<file path="src/rtl/elevator_call_scheduler.sv">
// Collective (SCAN) elevator call scheduler: latches floor calls,
// picks the next stop and times the door-open phase.
module elevator_call_scheduler #(
  parameter int NUM_FLOORS  = 10,
  parameter int FLOOR_W     = 4,
  parameter int DOOR_CYCLES = 16
) (
  input  logic                  clk,
  input  logic                  reset,
  input  logic [NUM_FLOORS-1:0] call_req,
  input  logic [FLOOR_W-1:0]    current_floor,
  input  logic                  car_idle,
  output logic [FLOOR_W-1:0]    target_floor,
  output logic                  target_valid,
  output logic                  door_open,
  output logic                  dir_up,
  output logic [NUM_FLOORS-1:0] pending
);

  localparam int CNT_W =
    (DOOR_CYCLES > 2) ? $clog2(DOOR_CYCLES) : 1;
  localparam logic [CNT_W-1:0] CNT_LAST =
    CNT_W'(DOOR_CYCLES - 1);

  typedef enum logic [1:0] {
    IDLE,
    SERVE_UP,
    SERVE_DOWN,
    DOOR
  } state_t;

  state_t state, state_n;
  logic [CNT_W-1:0] cnt, cnt_n;

  logic                  in_range;
  int                    cur;
  logic [NUM_FLOORS-1:0] cur_hot;
  logic [NUM_FLOORS-1:0] tgt_hot;
  logic                  here;
  logic                  call_here;
  logic                  arrive;

  logic               up_found, dn_found;
  logic [FLOOR_W-1:0] up_floor, dn_floor;
  logic               above, below;
  logic [FLOOR_W-1:0] ab_floor, bl_floor;
  logic [FLOOR_W-1:0] dist_up, dist_dn;
  logic               go_up;

  logic                  entry;
  logic [NUM_FLOORS-1:0] absorb;
  logic [NUM_FLOORS-1:0] clr;
  logic [NUM_FLOORS-1:0] pending_n;
  logic [FLOOR_W-1:0]    tf_n;
  logic                  tv_n;
  logic                  dir_n;

  assign in_range = 32'(current_floor) < NUM_FLOORS;
  assign cur      = 32'(current_floor);
  assign cur_hot  = in_range ?
    (NUM_FLOORS'(1) << current_floor) : '0;
  assign tgt_hot  = NUM_FLOORS'(1) << target_floor;

  assign here      = |(pending & cur_hot);
  assign call_here = |(call_req & cur_hot);
  assign arrive    = car_idle
                  && (current_floor == target_floor)
                  && |(pending & tgt_hot);

  // Nearest pending floor on each side of the car.
  always_comb begin
    up_found = 1'b0;
    up_floor = '0;
    above    = 1'b0;
    ab_floor = '0;
    for (int j = NUM_FLOORS - 1; j >= 0; j--) begin
      if (pending[j] && j >= cur) begin
        up_found = 1'b1;
        up_floor = FLOOR_W'(j);
      end
      if (pending[j] && j > cur) begin
        above    = 1'b1;
        ab_floor = FLOOR_W'(j);
      end
    end
    dn_found = 1'b0;
    dn_floor = '0;
    below    = 1'b0;
    bl_floor = '0;
    for (int j = 0; j < NUM_FLOORS; j++) begin
      if (pending[j] && j <= cur) begin
        dn_found = 1'b1;
        dn_floor = FLOOR_W'(j);
      end
      if (pending[j] && j < cur) begin
        below    = 1'b1;
        bl_floor = FLOOR_W'(j);
      end
    end
  end

  assign dist_up = ab_floor - current_floor;
  assign dist_dn = current_floor - bl_floor;
  assign go_up   = above && (!below || dist_up <= dist_dn);

  always_comb begin
    state_n = state;
    cnt_n   = cnt;
    if (!in_range) begin
      state_n = IDLE;
      cnt_n   = '0;
    end else begin
      unique case (state)
        IDLE: begin
          if (here && car_idle)
            state_n = DOOR;
          else if (above || below)
            state_n = go_up ? SERVE_UP : SERVE_DOWN;
        end
        SERVE_UP: begin
          if (arrive)
            state_n = DOOR;
          else if (!up_found)
            state_n = below ? SERVE_DOWN : IDLE;
        end
        SERVE_DOWN: begin
          if (arrive)
            state_n = DOOR;
          else if (!dn_found)
            state_n = above ? SERVE_UP : IDLE;
        end
        DOOR: begin
          // A fresh press at this floor keeps the door open.
          if (call_here) begin
            cnt_n = '0;
          end else if (cnt == CNT_LAST) begin
            cnt_n = '0;
            if (dir_up)
              state_n = above ? SERVE_UP :
                        below ? SERVE_DOWN : IDLE;
            else
              state_n = below ? SERVE_DOWN :
                        above ? SERVE_UP : IDLE;
          end else begin
            cnt_n = cnt + 1'b1;
          end
        end
        default: state_n = IDLE;
      endcase
    end
    entry = (state_n == DOOR) && (state != DOOR);
    if (entry)
      cnt_n = '0;
  end

  assign absorb    = (state == DOOR) ? cur_hot : '0;
  assign clr       = entry ? cur_hot : '0;
  assign pending_n = (pending | (call_req & ~absorb)) & ~clr;

  always_comb begin
    tf_n  = target_floor;
    tv_n  = 1'b0;
    dir_n = dir_up;
    unique case (1'b1)
      (state_n == SERVE_UP): begin
        tf_n  = up_floor;
        tv_n  = 1'b1;
        dir_n = 1'b1;
      end
      (state_n == SERVE_DOWN): begin
        tf_n  = dn_floor;
        tv_n  = 1'b1;
        dir_n = 1'b0;
      end
      default: ;
    endcase
  end

  always_ff @(posedge clk or posedge reset) begin
    if (reset) begin
      state        <= IDLE;
      cnt          <= '0;
      pending      <= '0;
      target_floor <= '0;
      target_valid <= 1'b0;
      door_open    <= 1'b0;
      dir_up       <= 1'b1;
    end else begin
      state        <= state_n;
      cnt          <= cnt_n;
      pending      <= pending_n;
      target_floor <= tf_n;
      target_valid <= tv_n;
      door_open    <= (state_n == DOOR);
      dir_up       <= dir_n;
    end
  end

endmodule

</file>
<file path="config.mk">
export PLATFORM = ihp-sg13g2
export DESIGN_NAME = elevator_call_scheduler
export DESIGN_NICKNAME = d
export VERILOG_FILES = /design/src/rtl/elevator_call_scheduler.sv
export SDC_FILE = /design/constraint.sdc
export NUM_CORES = 1
export LEC_CHECK = 0
export BUFFER_PORTS_ARGS = -buffer_cell sg13g2_buf_2
export CAP_MARGIN = 15
export CORE_ASPECT_RATIO = 1.5
export CORE_UTILIZATION = 42
export DETAILED_ROUTE_END_ITERATION = 10
export PLACE_DENSITY_LB_ADDON = 0.25
export SETUP_SLACK_MARGIN = 0.1
export SLEW_MARGIN = 25
export SYNTH_ARGS = -nofsm -noshare
export SYNTH_HDL_FRONTEND = slang
export SYNTH_SLANG_ARGS = --single-unit
</file>
<file path="constraint.sdc">
create_clock -name clk -period 4.7 [get_ports clk]
set_clock_uncertainty 0.05 [all_clocks]
set_input_delay 0.94 -clock clk [delete_from_list [all_inputs] [get_ports clk]]
set_output_delay 0.94 -clock clk [all_outputs]
set_load 0.01 [all_outputs]
</file>
<file path="ihp-sg13g2_excerpts/config.mk">
# Excerpt of ihp-sg13g2/config.mk
# A value set with ?= is a default, which the design's own settings replace.
export DONT_USE_CELLS += \
sg13g2_lgcp_1 \
sg13g2_sighold \
sg13g2_slgcp_1 \
sg13g2_dfrbp_2
export IO_PLACER_V ?= Metal2
export IO_PLACER_H ?= Metal3
export MIN_ROUTING_LAYER    ?= Metal2
export MAX_ROUTING_LAYER    ?= Metal5
</file>
<file path="ihp-sg13g2_excerpts/tech.lef">
# Excerpt of ihp-sg13g2/lef/sg13g2_tech.lef
LAYER Metal2
  TYPE ROUTING ;
  DIRECTION VERTICAL ;
  PITCH 0.48 ;
  WIDTH 0.20 ;
END Metal2
LAYER Metal3
  TYPE ROUTING ;
  DIRECTION HORIZONTAL ;
  PITCH 0.42 ;
  WIDTH 0.20 ;
END Metal3
LAYER Metal4
  TYPE ROUTING ;
  DIRECTION VERTICAL ;
  PITCH 0.48 ;
  WIDTH 0.20 ;
END Metal4
LAYER Metal5
  TYPE ROUTING ;
  DIRECTION HORIZONTAL ;
  PITCH 0.42 ;
  WIDTH 0.20 ;
END Metal5
# Excerpt of ihp-sg13g2/lef/sg13g2_stdcell.lef
SITE CoreSite
  CLASS CORE ;
  SIZE 0.48 BY 3.78 ;
END CoreSite
</file>
<file path="ihp-sg13g2_excerpts/setRC.tcl">
# Excerpt of ihp-sg13g2/setRC.tcl
# kohm/um and pF/um, for estimates until the routed wires are extracted.
set_layer_rc -layer Metal2 -resistance 2.53519E-03 -capacitance 1.69121E-04
set_layer_rc -layer Metal3 -resistance 1.54329E-03 -capacitance 1.82832E-04
set_layer_rc -layer Metal4 -resistance 6.31424E-04 -capacitance 1.66454E-04
set_layer_rc -layer Metal5 -resistance 6.84051E-04 -capacitance 8.57431E-05
set_wire_rc -signal -resistance 2.07259E-03 -capacitance 1.73072E-04
set_wire_rc -clock -resistance 2.48603E-03 -capacitance 1.44812E-04
</file>
<file path="ihp-sg13g2_excerpts/cells.lib">
/* Excerpt of the cell library that the flow read, with its values unchanged. Cells: for some kinds
   of gate, the type with the most instances after synthesis of run 1. It also covers part of the
   worst setup path after layout of run 1. Delay tables are given for some arcs of that path, cut to
   the rows and columns near its slews and loads. Of an arc's conditions, only those that set its
   delay on the path are kept. Everything else is left out. */
/* ihp-sg13g2/lib/sg13g2_stdcell_typ_1p20V_25C.lib */
library (sg13g2_stdcell_typ_1p20V_25C) {
  delay_model : table_lookup;
  capacitive_load_unit (1,pf);
  leakage_power_unit : "1pW";
  time_unit : "1ns";
  voltage_unit : "1V";
  input_threshold_pct_fall : 50;
  input_threshold_pct_rise : 50;
  nom_temperature : 25;
  nom_voltage : 1.2;
  output_threshold_pct_fall : 50;
  output_threshold_pct_rise : 50;
  slew_lower_threshold_pct_fall : 20;
  slew_lower_threshold_pct_rise : 20;
  slew_upper_threshold_pct_fall : 80;
  slew_upper_threshold_pct_rise : 80;
  operating_conditions (sg13g2_stdcell_typ_1p20V_25C) {
    process : 1;
    temperature : 25;
    voltage : 1.2;
  }
  lu_table_template (TIMING_DELAY_7x7ds1) {
    variable_1 : input_net_transition;
    variable_2 : total_output_net_capacitance;
  }
  cell (sg13g2_a21oi_1) {
    area : 9.072;
    cell_leakage_power : 114.477;
    pin (Y) {
      direction : "output";
      function : "!((A1*A2)+B1)";
    }
    pin (A1) {
      direction : "input";
      capacitance : 0.00301392;
    }
    pin (A2) {
      direction : "input";
      capacitance : 0.00304949;
    }
    pin (B1) {
      direction : "input";
      capacitance : 0.00287829;
    }
  }
  cell (sg13g2_a221oi_1) {
    area : 14.5152;
    pin (Y) {
      direction : "output";
      function : "!((A1*A2)+(B1*B2)+C1)";
      timing () {
        related_pin : "B2";
        timing_sense : negative_unate;
        timing_type : combinational;
        when : "(A1 * !A2 * B1 * !C1)";
        cell_rise (TIMING_DELAY_7x7ds1) {
          index_1 ("0.0186, 0.0966");
          index_2 ("0.001, 0.0234");
          values ( \
            "0.107336, 0.3069", \
            "0.136267, 0.33759" \
          );
        }
      }
    }
    pin (A1) {
      direction : "input";
      capacitance : 0.00296655;
    }
    pin (A2) {
      direction : "input";
      capacitance : 0.00300247;
    }
    pin (B1) {
      direction : "input";
      capacitance : 0.00292453;
    }
    pin (B2) {
      direction : "input";
      capacitance : 0.00302059;
    }
    pin (C1) {
      direction : "input";
      capacitance : 0.0028559;
    }
  }
  cell (sg13g2_buf_1) {
    area : 7.2576;
    pin (X) {
      direction : "output";
      function : "A";
      timing () {
        related_pin : "A";
        timing_sense : positive_unate;
        timing_type : combinational;
        cell_rise (TIMING_DELAY_7x7ds1) {
          index_1 ("0.0186, 0.0966, 0.174, 0.3294");
          index_2 ("0.0234, 0.039");
          values ( \
            "0.115315, 0.158891", \
            "0.149228, 0.192875", \
            "0.170779, 0.214343", \
            "0.202704, 0.246186" \
          );
        }
      }
    }
    pin (A) {
      direction : "input";
      capacitance : 0.00226339;
    }
  }
  cell (sg13g2_nand2_1) {
    area : 7.2576;
    cell_leakage_power : 81.2456;
    pin (Y) {
      direction : "output";
      function : "!(A*B)";
    }
    pin (A) {
      direction : "input";
      capacitance : 0.00288593;
    }
    pin (B) {
      direction : "input";
      capacitance : 0.00297812;
    }
  }
  cell (sg13g2_nand4_1) {
    area : 10.8864;
    pin (Y) {
      direction : "output";
      function : "!(A*B*C*D)";
      timing () {
        related_pin : "D";
        timing_sense : negative_unate;
        timing_type : combinational;
        cell_fall (TIMING_DELAY_7x7ds1) {
          index_1 ("0.0186, 0.0966");
          index_2 ("0.0234, 0.039");
          values ( \
            "0.26089, 0.383439", \
            "0.289985, 0.412895" \
          );
        }
      }
    }
    pin (A) {
      direction : "input";
      capacitance : 0.00287103;
    }
    pin (B) {
      direction : "input";
      capacitance : 0.00301034;
    }
    pin (C) {
      direction : "input";
      capacitance : 0.00302907;
    }
    pin (D) {
      direction : "input";
      capacitance : 0.00299934;
    }
  }
  cell (sg13g2_nor2_2) {
    area : 10.8864;
    pin (Y) {
      direction : "output";
      function : "!(A+B)";
      timing () {
        related_pin : "B";
        timing_sense : negative_unate;
        timing_type : combinational;
        cell_fall (TIMING_DELAY_7x7ds1) {
          index_1 ("0.0186, 0.0966, 0.174");
          index_2 ("0.001, 0.0234, 0.039, 0.0648");
          values ( \
            "0.0197571, 0.0476104, 0.0650549, 0.0937577", \
            "0.0386333, 0.0870498, 0.10944, 0.141944", \
            "0.0485818, 0.112864, 0.141504, 0.180362" \
          );
        }
      }
    }
    pin (A) {
      direction : "input";
      capacitance : 0.00580332;
    }
    pin (B) {
      direction : "input";
      capacitance : 0.00560432;
    }
  }
  cell (sg13g2_o21ai_1) {
    area : 9.072;
    cell_leakage_power : 126.64;
    pin (Y) {
      direction : "output";
      function : "!((A1+A2)*B1)";
    }
    pin (A1) {
      direction : "input";
      capacitance : 0.00337155;
    }
    pin (A2) {
      direction : "input";
      capacitance : 0.0033406;
    }
    pin (B1) {
      direction : "input";
      capacitance : 0.00320963;
    }
  }
}
</file>
Word level (Yosys, flattened, before mapping):

Cells that the tools add are included.

* register bits: 23
* input port bits: 17

* equal/unequal tests: 10
* shift-type cells: 2
* reductions and logical operators: 54
* $add $sub $neg: 3
* multiplexer cells: 105
* order comparisons: 42
* bitwise operators: 8

Operator list (number)
* $mux 4: 41
* $and 10x10->10: 5
* $logic_and 1x1->1: 45
* $mux 1: 44
* $mux 10: 3
* $reduce_or 10->1: 3
* $mux 2: 14
* $not 10->10: 2
* $shl 1x4->10 const A: 2
* $ge 3x4->1 const A: 4
* $gt 3x4->1 const A: 4
* $le 3x4->1 const A: 4
* $lt 3x4->1 const A: 4
* $or 10x10->10: 1
* $eq 2x2->1 const B: 4
* $ge 1x4->1 const A: 2
* $ge 2x4->1 const A: 2
* $ge 4x4->1 const A: 2
* $gt 1x4->1 const A: 2
* $gt 2x4->1 const A: 2
* $gt 4x4->1 const A: 2
* $le 1x4->1 const A: 2
* $le 2x4->1 const A: 2
* $le 4x4->1 const A: 2
* other kinds (20): 26

Depth between registers and ports, before layout:

Gate-level depths: netlist of run 1.

* depth in word-level cells: 26
* gate-level depth with buffers: 17

Least setup slack after synthesis of run 1:

OpenSTA, ideal clock, no wires.

* path type: in2reg
* start: input current_floor[2]
* end: register target_floor[2]
* slack: 1817 ps
* data arrival time: 2695 ps
* buffers on the path: 3
* stages: 15
* setup time: 138 ps
* required time: 4512 ps
* cell sequence: buf_8 or3_1 buf_1 and2_1 a21o_1 a21o_1 a221oi_1 nand3_1 mux2_2 nor3_2 a21o_1 buf_4 nand3_1 and2_1 a221oi_1

* longest elaborated chain between the ends: 23
* elaborated cells between the ends (all ways): 193
* classes of those cells: add/sub (2); order compare (42); eq/ne (3); shift (1); mux (93); bitwise (2); reduce/logical (50)

Ends and longest elaborated chain
* from (decl): RTL line 11 `input logic [FLOOR_W-1:0] current_floor,`
* $gt 4x4->1: RTL line 81 `if (pending[j] && j > cur) begin`
* $logic_and 1x1->1: RTL line 81
* $mux 4 (10 in series): RTL line 81
* $sub 4x4->4: RTL line 102 `assign dist_up = ab_floor - current_floor;`
* $le 4x4->1: RTL line 104 `assign go_up = above && (!below || dist_up <= dist_dn);`
* $logic_or 1x1->1: RTL line 104
* $logic_and 1x1->1: RTL line 104
* $mux 2: RTL line 118 `state_n = go_up ? SERVE_UP : SERVE_DOWN;`
* $mux 2: RTL line 117 `else if (above || below)`
* $mux 2: RTL line 115 `if (here && car_idle)`
* $pmux 2 s4: RTL line 113 `unique case (state)`
* $mux 2: RTL line 109 `if (!in_range) begin`
* $eq 2x2->1 or $eq 2x1->1 (tied branches): RTL line 170, 165
* $pmux 4 s2 or $reduce_bool 2->1 (tied branches)
* to (signal assigned): RTL line 192 `target_floor <= tf_n;`
* to (decl): RTL line 13 `output logic [FLOOR_W-1:0] target_floor,`

Several ways; a longest one is shown, not always the timed one.
A chain may end at the register's enable or synchronous reset.

Worst setup path after layout of run 1:

* start: input current_floor[1]
* end: register pending[0]

* longest elaborated chain between the ends: 26
* elaborated cells between the ends (all ways): 182
* classes of those cells: add/sub (2); order compare (42); eq/ne (2); shift (1); mux (78); bitwise (7); reduce/logical (50)

Ends and longest elaborated chain
* $gt 4x4->1: RTL line 81
* $logic_and 1x1->1: RTL line 81
* $mux 4 (10 in series): RTL line 81
* $sub 4x4->4: RTL line 102
* $le 4x4->1: RTL line 104
* $logic_or 1x1->1: RTL line 104
* $logic_and 1x1->1: RTL line 104
* $mux 2: RTL line 118
* (+2 left out)
* $pmux 2 s4: RTL line 113
* $mux 2: RTL line 109
* $eq 2x2->1: RTL line 151 `entry = (state_n == DOOR) && (state != DOOR);`
* $logic_and 1x1->1: RTL line 151
* $mux 10: RTL line 157 `assign clr = entry ? cur_hot : '0;`
* $not 10->10: RTL line 158 `assign pending_n = (pending | (call_req & ~absorb)) & ~clr;`
* $and 10x10->10 *: RTL line 158
* net pending_n[0]: RTL line 53 `logic [NUM_FLOORS-1:0] pending_n;`
* to (signal assigned): RTL line 191 `pending <= pending_n;`
* to (decl): RTL line 17 `output logic [NUM_FLOORS-1:0] pending`

The timed path passes the listed nets; every way through them passes the cells marked *.

Cells and area after synthesis of run 1, for the excerpt's cell types:

Instances and area
* a21oi_1: number 51, area of all instances 462.7 um2
* o21ai_1: number 47, area of all instances 426.4 um2
* nand2_1: number 47, area of all instances 341.1 um2
* buf_1: number 15, area of all instances 108.9 um2
* a221oi_1: number 11, area of all instances 159.7 um2
* nand4_1: number 9, area of all instances 98.0 um2
* nor2_2: number 6, area of all instances 65.3 um2
* other types (30): number 277, area of all instances 3914.5 um2
* all cells: number 463, area of all instances 5576.5 um2

Cell delays on the worst setup path of the routed design of run 1:

Extracted parasitics: loads include the wires, and delays are computed at the effective capacitance, not at the whole load.

* path type: in2reg
* arrival at the input port: 0.9400 ns

Arc by arc
* buf_2: timing arc A->X, edge in and out rise->rise, input wire delay 0.0000 ns, input transition 0.0001 ns, fanout 3, load capacitance 0.0095 pF, arc delay 0.0601 ns, arrival at the output 1.0001 ns
* buf_1: timing arc A->X, edge in and out rise->rise, input wire delay 0.0001 ns, input transition 0.0296 ns, fanout 7, load capacitance 0.0329 pF, arc delay 0.1464 ns, arrival at the output 1.1466 ns
* buf_1: timing arc A->X, edge in and out rise->rise, input wire delay 0.0005 ns, input transition 0.1397 ns, fanout 8, load capacitance 0.0370 pF, arc delay 0.1989 ns, arrival at the output 1.3460 ns
* nor2_2: timing arc B->Y, edge in and out rise->fall, input wire delay 0.0004 ns, input transition 0.1563 ns, fanout 5, load capacitance 0.0296 pF, arc delay 0.1174 ns, arrival at the output 1.4638 ns
* o21ai_1: timing arc A1->Y, edge in and out fall->rise, input wire delay 0.0002 ns, input transition 0.0799 ns, fanout 4, load capacitance 0.0229 pF, arc delay 0.2450 ns, arrival at the output 1.7091 ns
* a22oi_1: timing arc A2->Y, edge in and out rise->fall, input wire delay 0.0006 ns, input transition 0.2532 ns, fanout 5, load capacitance 0.0198 pF, arc delay 0.2201 ns, arrival at the output 1.9298 ns
* and2_1: timing arc B->X, edge in and out fall->fall, input wire delay 0.0002 ns, input transition 0.1611 ns, fanout 1, load capacitance 0.0036 pF, arc delay 0.1238 ns, arrival at the output 2.0538 ns
* a221oi_1: timing arc B2->Y, edge in and out fall->rise, input wire delay 0.0000 ns, input transition 0.0266 ns, fanout 1, load capacitance 0.0048 pF, arc delay 0.1440 ns, arrival at the output 2.1977 ns
* nand3_1: timing arc C->Y, edge in and out rise->fall, input wire delay 0.0000 ns, input transition 0.1268 ns, fanout 2, load capacitance 0.0135 pF, arc delay 0.1702 ns, arrival at the output 2.3680 ns
* xnor2_1: timing arc A->Y, edge in and out fall->rise, input wire delay 0.0002 ns, input transition 0.1362 ns, fanout 1, load capacitance 0.0056 pF, arc delay 0.1200 ns, arrival at the output 2.4882 ns
* nand4_1: timing arc D->Y, edge in and out rise->fall, input wire delay 0.0001 ns, input transition 0.0843 ns, fanout 5, load capacitance 0.0300 pF, arc delay 0.3370 ns, arrival at the output 2.8253 ns
* a21o_1: timing arc A1->X, edge in and out fall->fall, input wire delay 0.0007 ns, input transition 0.3486 ns, fanout 6, load capacitance 0.0288 pF, arc delay 0.2561 ns, arrival at the output 3.0821 ns
* nor4_2: timing arc C->Y, edge in and out fall->rise, input wire delay 0.0006 ns, input transition 0.1038 ns, fanout 3, load capacitance 0.0215 pF, arc delay 0.2409 ns, arrival at the output 3.3236 ns
* buf_1: timing arc A->X, edge in and out rise->rise, input wire delay 0.0006 ns, input transition 0.2426 ns, fanout 8, load capacitance 0.0358 pF, arc delay 0.2189 ns, arrival at the output 3.5431 ns
* a21oi_1: timing arc A2->Y, edge in and out rise->fall, input wire delay 0.0004 ns, input transition 0.1521 ns, fanout 1, load capacitance 0.0039 pF, arc delay 0.1005 ns, arrival at the output 3.6440 ns

* data arrival time: 3.6441 ns
* required time: 4.6967 ns
* slack: 1.0526 ns

==> results of run 1 <==
## area by class of cell
type	count	area, µm²	area share [%]
clock inverter	1	5.44	0.0941
sequential	23	1130	19.5
timing repair buffer	78	626	10.8
clock buffer	5	72.6	1.25
multi-input combinational	377	3820	66.0
inverter	24	134	2.32
## registers in the layout, summed over array words and instances (netlist names)
register      flops
cnt               4
dir_up            1
door_open         1
pending          10
state             2
target_floor      4
target_valid      1
## worst paths after layout
check / startpoint / end / slack [ns] / cells after the start
max reg2reg: pending[4]$_DFF_PP0_ / pending[0]$_DFF_PP0_ / 1.79 / 13
min reg2reg: pending[0]$_DFF_PP0_ / pending[0]$_DFF_PP0_ / 0.26 / 2
max: current_floor[1] / pending[0]$_DFF_PP0_ / 1.05 / 15
min in group asynchronous: reset / pending[8]$_DFF_PP0_ / 0.94 / 2
min: pending[0]$_DFF_PP0_ / pending[0]$_DFF_PP0_ / 0.26 / 2
max in group asynchronous: reset / state[0]$_DFF_PP0_ / 3.17 / 4
## worst max-delay path, stage by stage
cell and delay [ns]:
buf_2 0.06, buf_1 0.15, buf_1 0.20, nor2_2 0.12, o21ai_1 0.25, a22oi_1 0.22
and2_1 0.12, a221oi_1 0.14, nand3_1 0.17, xnor2_1 0.12, nand4_1 0.34, a21o_1 0.26
nor4_2 0.24, buf_1 0.22, a21oi_1 0.10
## power groups by stage
stage | Combinational (mW) | Clock (mW) | Sequential [mW]
2_1_floorplan | 0.332 | 0 | 0.352
3_3_place_gp | 0.415 | 0 | 0.368
3_5_place_dp | 0.420 | 0 | 0.368
4_1_cts | 0.422 | 0.0859 | 0.365
5_1_grt | 0.469 | 0.0938 | 0.371
6_report | 0.428 | 0.0825 | 0.365
## cells in the mapped netlist (6+ instances only)
cell,number
inv_1,22
dfrbpq_1,23
nor3_1,13
buf_2,13
a21o_1,18
mux2_1,8
a22oi_1,25
nand2_1,47
buf_1,15
o21ai_1,47
a21oi_1,51
nand2b_1,16
nor4_1,6
nor2_2,6
or3_1,6
nand3_1,22
or2_1,6
a221oi_1,11
nor2_1,36
xnor2_1,7
buf_4,6
and2_1,15
nand4_1,9
## layer usage
metal	track usage, %	share of wire, %	wire, µm	up-vias
Metal1	-	-	-	1759
Metal2	23.7	51	7340	1744
Metal3	12.1	40	5790	217
Metal4	0.221	9.0	1300	6
Metal5	0	0.15	22	-
## logic make-up after synthesis
logic type                synth area share, %
buffers and inverters                    11.3
AOI/OAI and AO/OA                        29.1
DFF                                      20.2
and+or+nand+nor                          32.3
xor gates and xnor gates                 2.08
muxes                                    5.01
## through the flow
stage	hold slack, ns	instances
finish	0.262	508
global route	0.310	508
CTS	0.268	508
detailed placement	0.254	502
global placement	0.230	502
floorplan	0.252	463
==> reports/results.ini, run 1 <==
[placed_design]
port_buffers = 33
pre_cts_ws_ns = 0.880
dp_hpwl_um = 11800
placed_cell_area_um2 = 5710
gp_congestion = 0.480

[layout]
layout_common_cells = a21oi_1, o21ai_1, nand2_1, buf_1, nor2_1
synthToLayoutAreaGrowth_pct = 3.71
fin_area_um2 = 5780
final_util_pct = 45.4
fillers = 837
diodes = 0
final_nets = 526
layout_commonest_cell = a21oi_1
drive_above_1_share_pct = 11.4

[clocking]
tritoncts = done
clk_path_buf_depth = 2
cts_root_buffer = buf_4
cts-resized-gates = 0
cts-buffers-inserted = 5
insertion_delay_ns = 0.19
clkSlewWorstSetupHoldPaths_ns = 0.04
htreeDepth = 2
numClockSinks = 23
cts-hold-fix-buffers = 0
cts_setup_buffers = 0

[global_routing]
grtUsageTotal_pct = 8.72
grt_pass1_vias = 3425
grt_pass1_wl_um = 22600
grt_max_degree = 9
gr-total-overflow = 0
antenna_found_initial = 0

[pwr]
switchingPower_uw = 339
ir_drop_mv = 2.46
p_total_uw = 875
clkPwrFrac_pct = 9.4
p_leak_nw = 451
cellInternalPower_uw = 535
power_density_nw_per_um2 = 151
swShare_pct = 38.8
p_seq_share_pct = 41.7
combPwrFrac_pct = 48.9

[yosys]
synth.ff_latch_count = 23
ys_warn_count = 1
synth-main-ff-cell = dfrbpq_1
ys_top_cells_by_area = dfrbpq_1, a21oi_1, o21ai_1
syn-num-nets = 480
syn_area_um2 = 5580
syn_avg_cell_area_um2 = 12.0
synth_largest_area_cell = dfrbpq_1
ys_seq_area_share_pct = 20.2
syn_inst = 463
synth.distinct_cells = 37
synth_top_area_share_pct = 20.2

[die]
io_pins = 34
die_y_um = 176
tap_cells = 0
dieArea_um2 = 22700
dieWidth_um = 129
num_rows = 36
initial_core_util_pct = 43.8
coreArea_um2 = 12700

[sta]
postLayoutSetupSlackWorst_ns = 1.05
worst_pin_slew_ns = 0.471
fin_setup_tns_ns = 0
final.period_utilization_pct = 77.6
max_freq_mhz = 274
min_period_ns = 3.65
max-slew-margin-rel_pct = 81.2
drv_fanout = 0
grt_setup_unrepaired = false
final_max_slew_viol_count = 0
final-hold-violation-count = 0
setup_violations = 0

[run]
cap_violations = 0

[worst_setup_path]
cp.required_ns = 4.70
startpoint_type = primary input
end_kind = flip-flop
path_class = primary input to flip-flop
crit_path_max_fanout = 8
critPathArrivalTime_ns = 3.64

[hold_path]
worst_hold_path_type = flip-flop to flip-flop

[drt]
drcViolationCount = 0
wl_um = 14500
vias_per_cell = 7.33
firstDrtPassIters = 5
ant_nets = 0
wl_per_cell_um = 28.5
routed-via-count = 3726
drtIter0Drc = 369

[status]
status = completed

Power figures use the tool's default switching activity.
==> run 2: changes to the inputs <==
--- a/config.mk
+++ b/config.mk
@@ -5,6 +5,7 @@
 export SDC_FILE = /design/constraint.sdc
 export NUM_CORES = 1
 export LEC_CHECK = 0
+export ABC_AREA = 1
 export BUFFER_PORTS_ARGS = -buffer_cell sg13g2_buf_2
 export CAP_MARGIN = 15
 export CORE_ASPECT_RATIO = 1.5
==> constraint.sdc (replaced) <==
create_clock -name clk -period 3.6 [get_ports clk]
set_clock_uncertainty 0.05 [all_clocks]
set_input_delay 0.72 -clock clk [delete_from_list [all_inputs] [get_ports clk]]
set_output_delay 0.72 -clock clk [all_outputs]
set_load 0.01 [all_outputs]
==> reports/results.ini, run 2 <==
[yosys]
syn_avg_cell_area_um2 = 10.9  ; was 12.0 µm²
synthTopCellsByCount = nand2_1, inv_1, o21ai_1, nand3_1, nor2_1  ; was a21oi_1, nand2_1, o21ai_1, nor2_1, a22oi_1
syn_inst = 380  ; was 463
synth-simple-area-share_pct = 44.3  ; was 32.3%
ys_seq_area_share_pct = 27.3  ; was 20.2%
syn-num-nets = 397  ; was 480
synth_largest_area_cell = dfrbpq_1  ; unchanged
ys_top_cells_by_area = dfrbpq_1, nand2_1, o21ai_1  ; was dfrbpq_1, a21oi_1, o21ai_1
synth_compound_area_share_pct = 18.3  ; was 29.1%
synth_xor_area_share_pct = 2.11  ; was 2.08%
synth.ff_latch_count = 23  ; unchanged
muxShareOfSynthArea_pct = 0  ; was 5.01%
synth_comb_area_leader = simple AND/OR/NAND/NOR gates  ; unchanged
syn_area_um2 = 4130  ; was 5580 µm²
synth.distinct_cells = 28  ; was 37
ys_warn_count = 1  ; unchanged
synth_top_area_share_pct = 27.3  ; was 20.2%
synth-main-ff-cell = dfrbpq_1  ; unchanged
yosysMostFrequentCell = nand2_1  ; was a21oi_1

[layout]
layout_common_cells = nand2_1, inv_1, buf_2, o21ai_1  ; was a21oi_1, o21ai_1, nand2_1, buf_1, nor2_1
diodes = 0  ; unchanged
finalNonFillerCells = 425  ; was 508
final_util_pct = 48.0  ; was 45.4%
largest_registers = pending: 10 flops, cnt: 4 flops, target_floor: 4 flops  ; unchanged
drive_above_1_share_pct = 15.3  ; was 11.4%
fin_area_um2 = 4530  ; was 5780 µm²
layout_commonest_cell = nand2_1  ; was a21oi_1
final_nets = 443  ; was 526
top_register = pending  ; unchanged
synthToLayoutAreaGrowth_pct = 9.80  ; was 3.71%
largest_register_ff_count = 10  ; unchanged

[placed_design]
gp_congestion = 0.531  ; was 0.480
pre_cts_ws_ns = 0.365  ; was 0.880 ns
dp_hpwl_um = 8520  ; was 11,800 µm
placed_cell_area_um2 = 4460  ; was 5710 µm²
port_buffers = 33  ; unchanged
numPlacedInstances = 419  ; was 502

[clocking]
cts-resized-gates = 0  ; unchanged
numClockSinks = 23  ; unchanged
cts_setup_buffers = 0  ; unchanged
clkSlewWorstSetupHoldPaths_ns = 0.04  ; about the same
cts-hold-fix-buffers = 0  ; unchanged
insertion_delay_ns = 0.19  ; about the same
clk_path_buf_depth = 2  ; unchanged
tritoncts = done  ; unchanged
cts-buffers-inserted = 5  ; unchanged
htreeDepth = 2  ; unchanged
cts_root_buffer = buf_4  ; unchanged

[die]
dieArea_um2 = 18100  ; was 22,700 µm²
io_pins = 34  ; unchanged
initial_core_util_pct = 43.7  ; was 43.8%
tap_cells = 0  ; unchanged
coreArea_um2 = 9450  ; was 12,700 µm²
dieWidth_um = 116  ; was 129 µm
die_y_um = 156  ; was 176 µm
num_rows = 31  ; was 36

[worst_setup_path]
timing.rr.start = pending[2]$_DFF_PP0_  ; was pending[4]$_DFF_PP0_
cp_slowest_cell = nor2b_2  ; was nand4_1
cp_num_buf_inv = 5  ; was 4
path_class = primary input to flip-flop  ; unchanged
ff2ff_setup_slack_ns = 1.19  ; was 1.79 ns
crit_path_max_fanout = 8  ; unchanged
r2r_end = pending[6]$_DFF_PP0_  ; was pending[0]$_DFF_PP0_
path_common_cell = nand2_1  ; was buf_1
reg2reg_depth = 26  ; was 13
startpoint_type = primary input  ; unchanged
crit_start = current_floor[3]  ; was current_floor[1]
critPathMaxStageDelay_ns = 0.20  ; was 0.34 ns
cp.depth = 26  ; was 15
endpoint = pending[6]$_DFF_PP0_  ; was pending[0]$_DFF_PP0_
end_kind = flip-flop  ; unchanged
critPathArrivalTime_ns = 3.09  ; was 3.64 ns
cp.required_ns = 3.61  ; was 4.70 ns
cp_top_family = simple AND/OR/NAND/NOR gates  ; unchanged

[drt]
routed-via-count = 2721  ; was 3,726
dr_wl_metal4_um = 786  ; was 1300 µm
ant_nets = 0  ; unchanged
wl_metal3_um = 3940  ; was 5790 µm
wl_per_cell_um = 23.8  ; was 28.5 µm
wl_metal2_um = 5400  ; was 7340 µm
vias_per_cell = 6.40  ; was 7.33
firstDrtPassIters = 4  ; was 5
drtIter0Drc = 225  ; was 369
drcViolationCount = 0  ; unchanged
wl_um = 10100  ; was 14,500 µm

[run]
cap_violations = 0  ; unchanged

[global_routing]
grtUsageTotal_pct = 8.01  ; was 8.72%
gr-total-overflow = 0  ; unchanged
grt_pass1_vias = 2625  ; was 3,425
grt_max_degree = 9  ; unchanged
antenna_found_initial = 0  ; unchanged
grt_pass1_wl_um = 16400  ; was 22,600 µm

[status]
status = completed  ; unchanged

[sta]
grt_setup_unrepaired = false  ; unchanged
setup_violations = 0  ; unchanged
final-hold-violation-count = 0  ; unchanged
max-slew-margin-rel_pct = 86.6  ; was 81.2%
max_freq_mhz = 325
fin_setup_tns_ns = 0  ; unchanged
whs_ns = 0.283  ; was 0.262 ns
drv_fanout = 0  ; unchanged
min_period_ns = 3.08
final_max_slew_viol_count = 0  ; unchanged
worst_pin_slew_ns = 0.336  ; was 0.471 ns
postLayoutSetupSlackWorst_ns = 0.523  ; was 1.05 ns
final.period_utilization_pct = 85.5

[hold_path]
worst_hold_path_type = flip-flop to flip-flop  ; unchanged
hold_path_depth = 2  ; unchanged

[pwr]
ir_drop_mv = 1.68  ; was 2.46 mV
power_density_nw_per_um2 = 217  ; was 151 nW/µm²
p_total_uw = 983  ; was 875 µW
p_leak_nw = 314  ; was 451 nW

run 2: changes by cell type in the layout (fill, tap and decap cells not counted), moves of 12 or more:
| cell | before | now |
|---|---|---|
| nand2_2 | 2 | 15 |
| buf_1 | 45 | 8 |
| nand2_1 | 47 | 104 |
| a21o_1 | 18 | 4 |
| a21oi_1 | 51 | 16 |
| and2_1 | 15 | 3 |
| inv_1 | 23 | 52 |
| o21ai_1 | 47 | 32 |
run 2: worst register-to-register path, stage delays in order (launching register included):
cell and delay [ns]:
dfrbpq_1 0.26, inv_1 0.13, nor2_1 0.12, o21ai_1 0.10, nand2_1 0.05, nand2_1 0.05, nand2_1 0.04, nand2_1 0.06
nand2_1 0.04, nand2_1 0.07, nand2_1 0.05, nand2_2 0.07, inv_1 0.06, a21oi_1 0.06, nor2_1 0.08, nand2_1 0.07
nand3_1 0.04, nand2_1 0.05, nand2_1 0.05, nand2_1 0.05, nand2_1 0.05, nand2_1 0.08, nand2_1 0.07, nand2_2 0.11
nor2_2 0.10, buf_1 0.20, a22oi_1 0.10
run 2: per-layer routing:
metal / up-vias / part of all wire (%) / GRT usage (%)
Metal1: 1369 / - / -
Metal2: 1225 / 53 / 23.1
Metal3: 125 / 39 / 10.3
Metal4: 2 / 7.8 / 0.589
Metal5: - / 0.14 / 0
run 2: how the worst min path moves through the flow:
stage / endpoint / start
2_1_floorplan: cnt[3]$_DFFE_PP0P_ / cnt[3]$_DFFE_PP0P_
5_1_grt: cnt[3]$_DFFE_PP0P_ / cnt[3]$_DFFE_PP0P_
4_1_cts: cnt[3]$_DFFE_PP0P_ / cnt[3]$_DFFE_PP0P_
3_5_place_dp: cnt[3]$_DFFE_PP0P_ / cnt[3]$_DFFE_PP0P_
6_report: cnt[3]$_DFFE_PP0P_ / cnt[3]$_DFFE_PP0P_
3_3_place_gp: cnt[3]$_DFFE_PP0P_ / cnt[3]$_DFFE_PP0P_
run 2: cell type report:
| class | count | area (µm²) |
|---|---|---|
| clock inverter | 1 | 5.44 |
| fill | 648 | 4920 |
| clock buffer | 5 | 72.6 |
| inverter | 54 | 303 |
| multi-input combinational | 301 | 2670 |
| timing repair buffer | 41 | 357 |
| sequential | 23 | 1130 |
run 2: logic make-up (layout without fill, tap and decap cells):
| group | Yosys count | count (layout) |
|---|---|---|
| xor gates and xnor gates | 6 | 6 |
| and+or+nand+nor | 220 | 220 |
| buffers and inverters | 56 | 101 |
| DFF | 23 | 23 |
| AOI/OAI and AO/OA | 75 | 75 |
run 2: report_power, final:
group	internal [mW]	switching (mW)
logic	0.153	0.258
clock network	0.0521	0.0575
registers	0.417	0.0460
